File: src/rtl/imem_fetch_ctrl.sv
// Instruction-memory sequencer: loads a program word-serially, then fetches for the CPU until the halt opcode.
// Zero-latency combinational outputs from state/pc/load_ptr; loader backpressured (load_ready=0) outside LOAD.
module imem_fetch_ctrl #(
    parameter int                 ADDR_W     = 16,
    parameter int                 DATA_W     = 32,
    parameter logic [ADDR_W-1:0]  RESET_PC   = 16'h0000,
    parameter logic [DATA_W-1:0]  HALT_INSTR = 32'hFFFF_FFFF
) (
    input  logic              clk,
    input  logic              rst_n,
    input  logic              load_valid,
    output logic              load_ready,
    input  logic [DATA_W-1:0] load_data,
    input  logic              load_last,
    output logic [ADDR_W-1:0] imem_addr,
    output logic              imem_we,
    output logic [DATA_W-1:0] imem_wdata,
    input  logic [DATA_W-1:0] imem_rdata,
    input  logic              stall,
    input  logic              branch_taken,
    input  logic [ADDR_W-1:0] branch_target,
    input  logic              restart,
    output logic [ADDR_W-1:0] pc,
    output logic [DATA_W-1:0] instr,
    output logic              instr_valid,
    output logic              halted
);

    typedef enum logic [1:0] {
        LOAD = 2'd0,
        RUN  = 2'd1,
        HALT = 2'd2
    } state_t;

    localparam logic [ADDR_W-1:0] STEP       = ADDR_W'(4);
    localparam logic [ADDR_W-1:0] ALIGN_MASK = ~ADDR_W'(3);

    state_t            state, state_nxt;
    logic [ADDR_W-1:0] pc_nxt;
    logic [ADDR_W-1:0] load_ptr, load_ptr_nxt;

    always_ff @(posedge clk or negedge rst_n) begin
        if (!rst_n) begin
            state    <= LOAD;
            pc       <= RESET_PC;
            load_ptr <= RESET_PC;
        end else begin
            state    <= state_nxt;
            pc       <= pc_nxt;
            load_ptr <= load_ptr_nxt;
        end
    end

    always_comb begin
        state_nxt    = state;
        pc_nxt       = pc;
        load_ptr_nxt = load_ptr;
        load_ready   = 1'b0;
        imem_addr    = pc;
        imem_we      = 1'b0;
        imem_wdata   = '0;
        instr        = '0;
        instr_valid  = 1'b0;
        halted       = 1'b0;

        case (state)
            LOAD: begin
                load_ready = 1'b1;
                imem_addr  = load_ptr;
                imem_we    = load_valid;
                imem_wdata = load_data;
                if (load_valid) begin
                    // pointer wraps naturally at the top of the address space
                    load_ptr_nxt = load_ptr + STEP;
                    if (load_last) begin
                        state_nxt = RUN;
                        pc_nxt    = RESET_PC;
                    end
                end
            end

            RUN: begin
                instr       = imem_rdata;
                instr_valid = 1'b1;
                if (stall) begin
                    pc_nxt = pc;
                end else if (imem_rdata == HALT_INSTR) begin
                    state_nxt = HALT;
                end else if (branch_taken) begin
                    pc_nxt = branch_target & ALIGN_MASK;
                end else begin
                    pc_nxt = pc + STEP;
                end
            end

            HALT: begin
                halted = 1'b1;
                if (restart) begin
                    state_nxt = RUN;
                    pc_nxt    = RESET_PC;
                end else if (load_valid) begin
                    // word is not taken here; the loader holds it into LOAD
                    state_nxt    = LOAD;
                    load_ptr_nxt = RESET_PC;
                end
            end

            default: begin
                state_nxt = LOAD;
            end
        endcase
    end

endmodule

File: config.mk
export PLATFORM = ihp-sg13g2
export DESIGN_NAME = imem_fetch_ctrl
export DESIGN_NICKNAME = d
export VERILOG_FILES = /design/src/rtl/imem_fetch_ctrl.sv
export SDC_FILE = /design/constraint.sdc
export NUM_CORES = 1
export LEC_CHECK = 0
export ABC_AREA = 1
export ABC_CLOCK_PERIOD_IN_PS = 1500
export BUFFER_PORTS_ARGS = -buffer_cell sg13g2_buf_2
export CORE_MARGIN = 17
export CORE_UTILIZATION = 44
export DETAILED_ROUTE_END_ITERATION = 7
export PLACE_DENSITY = 0.83
export RECOVER_POWER = 50
export SYNTH_ARGS = -nofsm -noshare
export SYNTH_HDL_FRONTEND = slang
export SYNTH_SLANG_ARGS = --single-unit
File: constraint.sdc
create_clock -name clk -period 1.5 [get_ports clk]
set_input_delay 0.15 -clock clk [delete_from_list [all_inputs] [get_ports clk]]
set_output_delay 0.15 -clock clk [all_outputs]
set_load 0.01 [all_outputs]
==> flow_summary.toml, run 1 <==
[logic_synthesis]
synth-simple-area-share_pct = 39.2
yosys.area.top_type_share_pct = 35.1
most_instantiated_cells_after_synthesis = "nor2b_1, nand2_1, inv_1, o21ai_1, dfrbpq_1"
syn_inst = 358
post_synth_instance_area_um2 = 4180
synth_compound_area_share_pct = 14.9
yosysSeqAreaShare_pct = 35.1
yosys.area_share.xor_xnor_pct = 0.694
combinational_family_with_the_most_area_after_synthesis = "simple AND/OR/NAND/NOR gates"
synth_most_common_cell = "nor2b_1"
post_synth_mux_area_share_pct = 0
synth_top_cells_by_area = "dfrbpq_1, nor2b_1, o21ai_1"
yosys_register_bits = 30
postSynth.topFlopCell = "dfrbpq_1"
synth_cell_types = 23
syn_area_per_cell_um2 = 11.7
synth.largest_area_cell = "dfrbpq_1"
synthesis.yosys.warnings = 1

[timing]
tightest_slew_ns = 0.337
drv_slew = 0
maxClockFrequency_mhz = 681
fin_worst_skew_ns = 0.00371
final_hold_viol_count = 0
timing.final.crit_period_ns = 1.47
rsz0062_at_grt = "yes"
setup_viol = 0
setup_ws_ns = 0.0316
fanout_violations = 0
final.setup.tns_ns = 0
maxSlewHeadroom_pct = 86.6
final_min_period_over_clock_period_pct = 97.9

[floorplanning]
tap_cells = 0
std_cell_rows = 25
design.portCount = 187
core-area_um2 = 9160
initial_cell_density_of_the_core_pct = 45.7
die_x_um = 132
die_area_um2 = 17300
die_height_um = 132

[global_routing]
largest_net_degree_at_the_start_of_global_routing = 9
global_route.overflow_total = 0
first_global_vias = 3036
global_route.usage.total_pct = 10.4
initial_antenna_violation_count = 0
grt_pass1_wl_um = 19800

[clocking]
cts_root_buf = "buf_4"
clock_buffers_created_by_tritoncts = 9
insertion_delay_ns = 0.22
numClockSinks = 30
htreeDepth = 3
clk_transition_reported_paths_ns = 0.04
clock_tree.buffer_depth = 2
tritoncts = "built"

[setup_path]
reg2reg_depth = 11
reg2reg_slack_ns = 0.03
critical_path.n_buffers_inverters = 0
startpoint_type = "register"
cp_max_fo = 3
regToRegEndpoint = "load_ptr[15]$_DFFE_PN0P_"
cp_top_family = "simple AND/OR/NAND/NOR gates"
timing.setup.critical_path_class = "register to register"
path_common_cell = "nor2_2"
cp.arrival_ns = 1.57
worst_path_largest_cell_delay_ns = 0.19
worst_setup_path_end_kind = "register"
critPathRequiredTime_ns = 1.60
critical_path.reg2reg.startpoint = "load_ptr[4]$_DFFE_PN0P_"
worstPathCellList = "nand3_1 -> nor2_2 -> nand4_1 -> nor2_2 -> nand2_2 -> nor2_2 -> nand3_1 -> nor2_2 -> nand3_1 -> nand2_1 -> nor2_1"
slowest_stage = "dfrbpq_2"

[job]
drv_cap = 0

[worst_hold_path]
hold-path-endpoint = "pc[2]$_DFFE_PN0P_"
hold_path_class = "input port to register"
hold_path_depth = 3
timing.hold.worst.start = "branch_target[2]"

[routing]
routedWlPerCell_um = 23.4
drc = 0
initialDrtViolationCount = 202
route.final.wire_length_um = 13500
detail_route.vias_per_cell = 5.20
drt-pass1-iter-count = 4
antenna_left = 0
vias = 3009

[outcome]
status = "complete, no violations"

[final_layout]
nNetsFinal = 666
final_util_pct = 67.0
number_of_standard_cells_in_the_layout_taps_in_and_fillers_out = 579
fraction_of_final_layout_cells_sized_beyond_drive_strength_1_pct = 31.4
syn_to_final_growth_pct = 46.8
n_antenna_cell = 0

[place]
pre_cts_slack_ns = 0.0291
port_buffers = 180
post-place-cells = 554
detailed_place_hpwl_um = 11400
gp_congestion = 0.662

[pwr]
leakage_uw = 0.221
power-per-cell-area_nw_per_um2 = 762
vdd.ir_drop.worst_v = 0.00941
timing repair:
action | in CTS | in global routing
hold endpoints to repair | 0 | 0
pin swaps | 0 | 9
setup buffers | 0 | 16
resized for setup | 3 | 19
endpoints found under the setup margin | 16 | 30
hold buffers | 0 | 0
cell usage in the layout (no fill, tap or decap):
cell,instances
nor4_1,2
nand4_1,8
dfrbpq_2,3
buf_4,9
buf_1,68
nand3_1,19
nand2_2,3
a21oi_1,12
dfrbpq_1,27
nand2b_1,7
inv_2,5
a21o_1,7
nor3_1,5
nand2_1,49
buf_2,154
o21ai_1,47
xnor2_1,2
nor2_1,27
nor2b_1,61
nor2_2,5
inv_1,50
tielo,4
nand3b_1,2
nor3_2,3
cell families after synthesis:
group / count (synthesis)
AND/OR/NAND/NOR: 191
buffers and inverters: 68
AO/OA/AOI/OAI: 66
flip-flops: 30
XOR/XNOR: 2
other: 1
cell type report:
class | instances | area (um2)
repair buffers | 222 | 1890
flip-flops and latches | 30 | 1480
inverters | 53 | 298
clock buffers | 9 | 131
multi-input cells | 259 | 2310
clock inverters | 2 | 10.9
tie cells | 4 | 29.0
fillers | 515 | 3020
per-layer routing:
layer | share of wire (%) | global-route usage, % | up-vias | wire length [um]
Metal5 | 0.044 | 0 | - | 6
Metal2 | 44 | 23.0 | 1326 | 5990
Metal3 | 52 | 19.0 | 84 | 7070
Metal4 | 3.5 | 0.109 | 2 | 476
Metal1 | - | - | 1597 | -
worst max path at each step:
stage	startpoint	to	slack, ns	cells after the start
after CTS	state[0]$_DFFE_PN0P_	instr[19]	0.009	8
after detailed placement	load_ptr[2]$_DFFE_PN0P_	load_ptr[15]$_DFFE_PN0P_	0.03	11
final	load_ptr[4]$_DFFE_PN0P_	load_ptr[15]$_DFFE_PN0P_	0.03	11
after global placement	load_ptr[4]$_DFFE_PN0P_	load_ptr[15]$_DFFE_PN0P_	0.11	11
after global routing	load_ptr[2]$_DFFE_PN0P_	load_ptr[15]$_DFFE_PN0P_	-0.07	11
after floorplan	pc[2]$_DFFE_PN0P_	pc[14]$_DFFE_PN0P_	0.14	10
where the power goes:
group	switching (uW)	internal, uW
clock	188	223
sequential	178	1560
combinational	1510	1020
total	1880	2800
flip-flops by register name, summed over array words and instances, names as in the netlist:
name / count
load_ptr: 14
pc: 14
state: 2
stage by stage:
| stage | cell area (um2) | hold WS, ns | total power (uW) |
|---|---|---|---|
| finish | 6140 | 0.156 | 4680 |
| global route | 6140 | 0.149 | 5030 |
| CTS | 6070 | 0.140 | 4700 |
| detailed placement | 5920 | 0.300 | 4260 |
| global placement | 5920 | 0.293 | 4200 |
| floorplan | 4210 | 0.247 | 3020 |
worst reg2reg max path, stage by stage, from the launching register on:
cell and delay (ns):
dfrbpq_2 0.19, nand3_1 0.15, nor2_2 0.11, nand4_1 0.19, nor2_2 0.13, nand2_2 0.08
nor2_2 0.09, nand3_1 0.14, nor2_2 0.11, nand3_1 0.08, nand2_1 0.05, nor2_1 0.04
(Power assumes the default switching activity.)
==> run 2: changes to the inputs <==
CELL_PAD_IN_SITES_DETAIL_PLACEMENT = 1   (was not set)
CELL_PAD_IN_SITES_GLOBAL_PLACEMENT = 1   (was not set)
CORE_UTILIZATION = 30   (was 44)
==> run 2 against run 1 <==
  * Via count increased by 0.23%
  * Combinational power rose by 6%
  * Total power rose by 3.8%
  * Worst setup slack lost 0.023 ns
  * Largest power group unchanged
  * Non-clock buffer count is 1 higher
  * Maximum frequency shrank 1.6%
  * Sequential share of layout area decreased by 0.30 points
  * Utilization shrank 20 points
  * Cell area increased by 1.3%
  * Routed wire length up 15%
  * Sequential power hardly changed
  * Register-to-register slack got worse by 0.02 ns
==> flow_summary.toml, run 2 (synthesis gave the netlist of run 1 again) <==
[place]
gp_congestion = 0.671
pre_cts_slack_ns = -0.0168
detailed_place_hpwl_um = 13300
port_buffers = 180

[outcome]
status = "complete, no violations"

[timing]
rsz0062_at_grt = "yes"
maxSlewHeadroom_pct = 89.9
setup_viol = 0
final_hold_viol_count = 0
timing.final.crit_period_ns = 1.49
tightest_slew_ns = 0.254
final_min_period_over_clock_period_pct = 99.4
drv_slew = 0
final.setup.tns_ns = 0
fanout_violations = 0
fin_worst_skew_ns = 0.00889
setup_ws_ns = 0.00829
maxClockFrequency_mhz = 670

[final_layout]
n_antenna_cell = 0
fillers = 1074
most_frequent_standard_cell_in_the_layout_excluding_fill_and_tap_cells = "buf_2"
syn_to_final_growth_pct = 48.7
area.sequential_um2 = 1480
reg.largest.list = "load_ptr: 14 flops, pc: 14 flops, state: 2 flops"
multiInputGateArea_um2 = 2320
layout.cells.most_common_list = "buf_2, nor2b_1, inv_1"
fraction_of_final_layout_cells_sized_beyond_drive_strength_1_pct = 36.9
final_util_pct = 46.7
nNetsFinal = 667

[global_routing]
initial_antenna_violation_count = 0
global_route.overflow_total = 0
grt_pass1_wl_um = 23200
largest_net_degree_at_the_start_of_global_routing = 9
global_route.usage.total_pct = 8.99
first_global_vias = 3288

[floorplanning]
initial_cell_density_of_the_core_pct = 31.4
die_area_um2 = 23100
std_cell_rows = 30
core-area_um2 = 13300
die_height_um = 152
tap_cells = 0
design.portCount = 187
die_x_um = 152

[clocking]
tritoncts = "built"
clk_transition_reported_paths_ns = 0.04
htreeDepth = 3
hold_buffers = 0
insertion_delay_ns = 0.23
clock_tree.buffer_depth = 2
cts_root_buf = "buf_4"
clock_buffers_created_by_tritoncts = 9
numClockSinks = 30

[worst_hold_path]
hold_path_class = "input port to register"

[setup_path]
cp.arrival_ns = 1.61
timing.setup.critical_path_class = "register to register"
startpoint_type = "register"
critPathRequiredTime_ns = 1.62
worst_setup_path_end_kind = "register"
cp_max_fo = 4

[routing]
routed-wl-metal4_um = 188
wl_metal3_um = 7980
antenna_left = 0
routedWlPerCell_um = 27.0
drt-pass1-iter-count = 4
initialDrtViolationCount = 124
route.final.wire_length_um = 15600
detail_route.vias_per_cell = 5.20
vias = 3016
drc = 0
post_route_metal2_wirelength_um = 7460

[pwr]
vdd.ir_drop.worst_v = 0.0163
leakage_uw = 0.413
power-per-cell-area_nw_per_um2 = 781
power.total_uw = 4860

[job]
drv_cap = 0
run 2: stage by stage:
stage | cells | instance area [um2] | hold slack, ns
global route | 580 | 6220 | 0.138
finish | 580 | 6220 | 0.146
CTS | 568 | 6100 | 0.133
global placement | 556 | 5950 | 0.296
detailed placement | 556 | 5950 | 0.306
floorplan | 361 | 4210 | 0.247
run 2: final cells by class:
class | instances | share of cell area, %
tie | 4 | 0.467
inverter | 53 | 4.84
clock inverter | 2 | 0.175
multi-input combinational | 259 | 37.4
clock buffer | 9 | 2.10
sequential | 30 | 23.7
timing repair buffer | 223 | 31.4
run 2: worst paths after layout:
kind | startpoint | endpoint | slack (ns) | depth (start not counted)
worst max-delay path | pc[3]$_DFFE_PN0P_ | pc[15]$_DFFE_PN0P_ | 0.008 | 11
min in group asynchronous | rst_n | load_ptr[5]$_DFFE_PN0P_ | 0.20 | 1
max in group asynchronous | rst_n | pc[14]$_DFFE_PN0P_ | 0.72 | 3
worst min register to register | load_ptr[4]$_DFFE_PN0P_ | load_ptr[4]$_DFFE_PN0P_ | 0.32 | 2
worst min-delay path | branch_target[2] | pc[2]$_DFFE_PN0P_ | 0.15 | 3
worst max register to register | pc[3]$_DFFE_PN0P_ | pc[15]$_DFFE_PN0P_ | 0.008 | 11
run 2: power breakdown:
group	total (uW)	switching, uW	internal [uW]
Sequential	1750	187	1560
Combinational	2680	1600	1070
Clock	433	210	223
Total	4860	2000	2860
run 2: worst max-delay path, stage by stage (launching register included):
cell,delay (ns)
dfrbpq_2,0.20
nand2_2,0.09
nor3_2,0.13
nand3_1,0.15
nor3_2,0.13
nand3_1,0.17
nor3_2,0.21
nand2_1,0.09
nand2_1,0.05
nand3_1,0.08
nand2_1,0.05
nand2_1,0.04
run 2: metal layers:
layer | global-route usage (%) | vias up | part of all wire [%]
Metal5 | 0 | - | 0
Metal4 | 0 | 0 | 1.2
Metal1 | - | 1596 | -
Metal2 | 20.2 | 1377 | 48
Metal3 | 16.1 | 43 | 51
run 2: what timing repair did:
action	CTS	global route
gates resized for setup	3	20
endpoints found under the setup margin	11	33
pin swaps	1	10
setup buffers	1	12
==> run 3: changes to the inputs <==
GPL_TIMING_DRIVEN = 0   (was not set)
==> run 3 against run 2 <==
  * Clock power down 2%
  * Maximum frequency grew 6.9%
  * Cell area rose by 2.1%
  * Sequential share of layout area decreased by 0.34 points
  * Flip-flop and latch count unchanged
  * Combinational power rose by 4%
  * Routed wire length grew 3.5%
==> flow_summary.toml, run 3 (synthesis gave the netlist of run 1 again) <==
[clocking]
clock_tree.buffer_depth = 2
insertion_delay_ns = 0.22
numClockSinks = 30
clock_buffers_created_by_tritoncts = 9
clk_transition_reported_paths_ns = 0.04
htreeDepth = 3
cts_root_buf = "buf_4"
tritoncts = "built"

[timing]
setup_viol = 0
final_hold_viol_count = 0
maxSlewHeadroom_pct = 85.4
final_min_period_over_clock_period_pct = 93.1
drv_slew = 0
maxClockFrequency_mhz = 716
fanout_violations = 0
timing.final.crit_period_ns = 1.40
rsz0062_at_grt = "yes"
fin_worst_skew_ns = 0.00275
tightest_slew_ns = 0.366
final.setup.tns_ns = 0

[outcome]
status = "complete, no violations"

[floorplanning]
std_cell_rows = 30
core-area_um2 = 13300
tap_cells = 0
initial_cell_density_of_the_core_pct = 31.4
design.portCount = 187
die_area_um2 = 23100
die_x_um = 152
die_height_um = 152

[final_layout]
layout.cells.most_common_list = "buf_2, buf_1, nor2b_1"
fraction_of_final_layout_cells_sized_beyond_drive_strength_1_pct = 35.7
fillers = 1089
n_antenna_cell = 0
syn_to_final_growth_pct = 51.8
reg.largest.list = "load_ptr: 14 flops, pc: 14 flops, state: 2 flops"
nNetsFinal = 684
number_of_standard_cells_in_the_layout_taps_in_and_fillers_out = 597
most_frequent_standard_cell_in_the_layout_excluding_fill_and_tap_cells = "buf_2"
final_util_pct = 47.6

[global_routing]
grt_pass1_wl_um = 23800
global_route.usage.total_pct = 9.25
largest_net_degree_at_the_start_of_global_routing = 9
initial_antenna_violation_count = 0
global_route.overflow_total = 0
first_global_vias = 3295

[routing]
wl_metal3_um = 8420
routed-wl-metal4_um = 210
detail_route.vias_per_cell = 5.19
initialDrtViolationCount = 192
vias = 3099
route.final.wire_length_um = 16200
routedWlPerCell_um = 27.1
drt-pass1-iter-count = 4
drc = 0
post_route_metal2_wirelength_um = 7550
antenna_left = 0
top_signal_layer_used = "Metal5"

[setup_path]
timing.setup.critical_path_class = "register to register"
critPathRequiredTime_ns = 1.59
critical_path.startpoint = "load_ptr[4]$_DFFE_PN0P_"
startpoint_type = "register"
cp_max_fo = 3
worst_setup_path_end_kind = "register"
critical_path.reg2reg.startpoint = "load_ptr[4]$_DFFE_PN0P_"
cp.arrival_ns = 1.48

[pwr]
power-per-cell-area_nw_per_um2 = 782
leakage_uw = 0.399
vdd.ir_drop.worst_v = 0.0203

[worst_hold_path]
timing.hold.worst.start = "branch_target[3]"
hold_path_class = "input port to register"

[place]
gp_congestion = 0.651
post-place-cells = 558
detailed_place_hpwl_um = 13400
port_buffers = 180

[job]
drv_cap = 0
[run 3: timing repair]
item | CTS | global route
setup buffers | 7 | 22
gates resized for setup | 9 | 14
hold buffers | 0 | 0
pin swaps | 7 | 14
setup endpoints to repair | 20 | 44
[run 3: stage by stage]
stage / setup WS (ns) / hold slack (ns) / total power (uW) / instance area, um2
finish: 0.104 / 0.156 / 4970 / 6350
detailed placement: -0.130 / 0.297 / 4410 / 5960
CTS: 0.0114 / 0.137 / 4890 / 6180
global route: -0.0295 / 0.136 / 5360 / 6350
global placement: -0.0462 / 0.296 / 4200 / 5840
floorplan: 0.140 / 0.247 / 3020 / 4210
[run 3: worst paths after layout]
| path | end | slack, ns | cells past startpoint |
|---|---|---|---|
| max in group asynchronous | pc[4]$_DFFE_PN0P_ | 0.96 | 3 |
| hold / removal | pc[3]$_DFFE_PN0P_ | 0.16 | 3 |
| hold reg to reg | load_ptr[8]$_DFFE_PN0P_ | 0.31 | 2 |
| setup / recovery | load_ptr[14]$_DFFE_PN0P_ | 0.10 | 11 |
| min in group asynchronous | load_ptr[2]$_DFFE_PN0P_ | 0.45 | 3 |
| setup reg to reg | load_ptr[14]$_DFFE_PN0P_ | 0.10 | 11 |
[run 3: where the power goes]
group | internal (uW) | total [uW] | switching (uW)
clock network | 223 | 424 | 201
logic | 1110 | 2780 | 1670
registers | 1580 | 1770 | 193
[run 3: worst max-delay path, stage by stage, from the launching register on]
cell      delay [ns]
dfrbpq_2        0.19
nand3_1         0.12
nor2_2          0.08
nand4_1         0.17
nor2_2          0.11
nand2_2         0.08
nor2_2          0.09
nand3_1         0.14
buf_1           0.11
a21oi_2         0.06
nand2b_1        0.07
o21ai_1         0.04
[run 3: cell type report]
type / instances / area, um2 / share of cell area, %
multi-input combinational: 259 / 2330 / 36.6
clock inverter: 2 / 10.9 / 0.171
sequential: 30 / 1480 / 23.4
inverter: 53 / 298 / 4.68
tie: 4 / 29.0 / 0.457
clock buffer: 9 / 131 / 2.06
buffer: 15 / 122 / 1.91
timing repair buffer: 225 / 1950 / 30.7
[run 3: per-layer routing]
layer   global-route usage [%]  up-vias
Metal5                       0        -
Metal4                       0        4
Metal3                    16.6       52
Metal2                    20.8     1407
Metal1                       -     1636
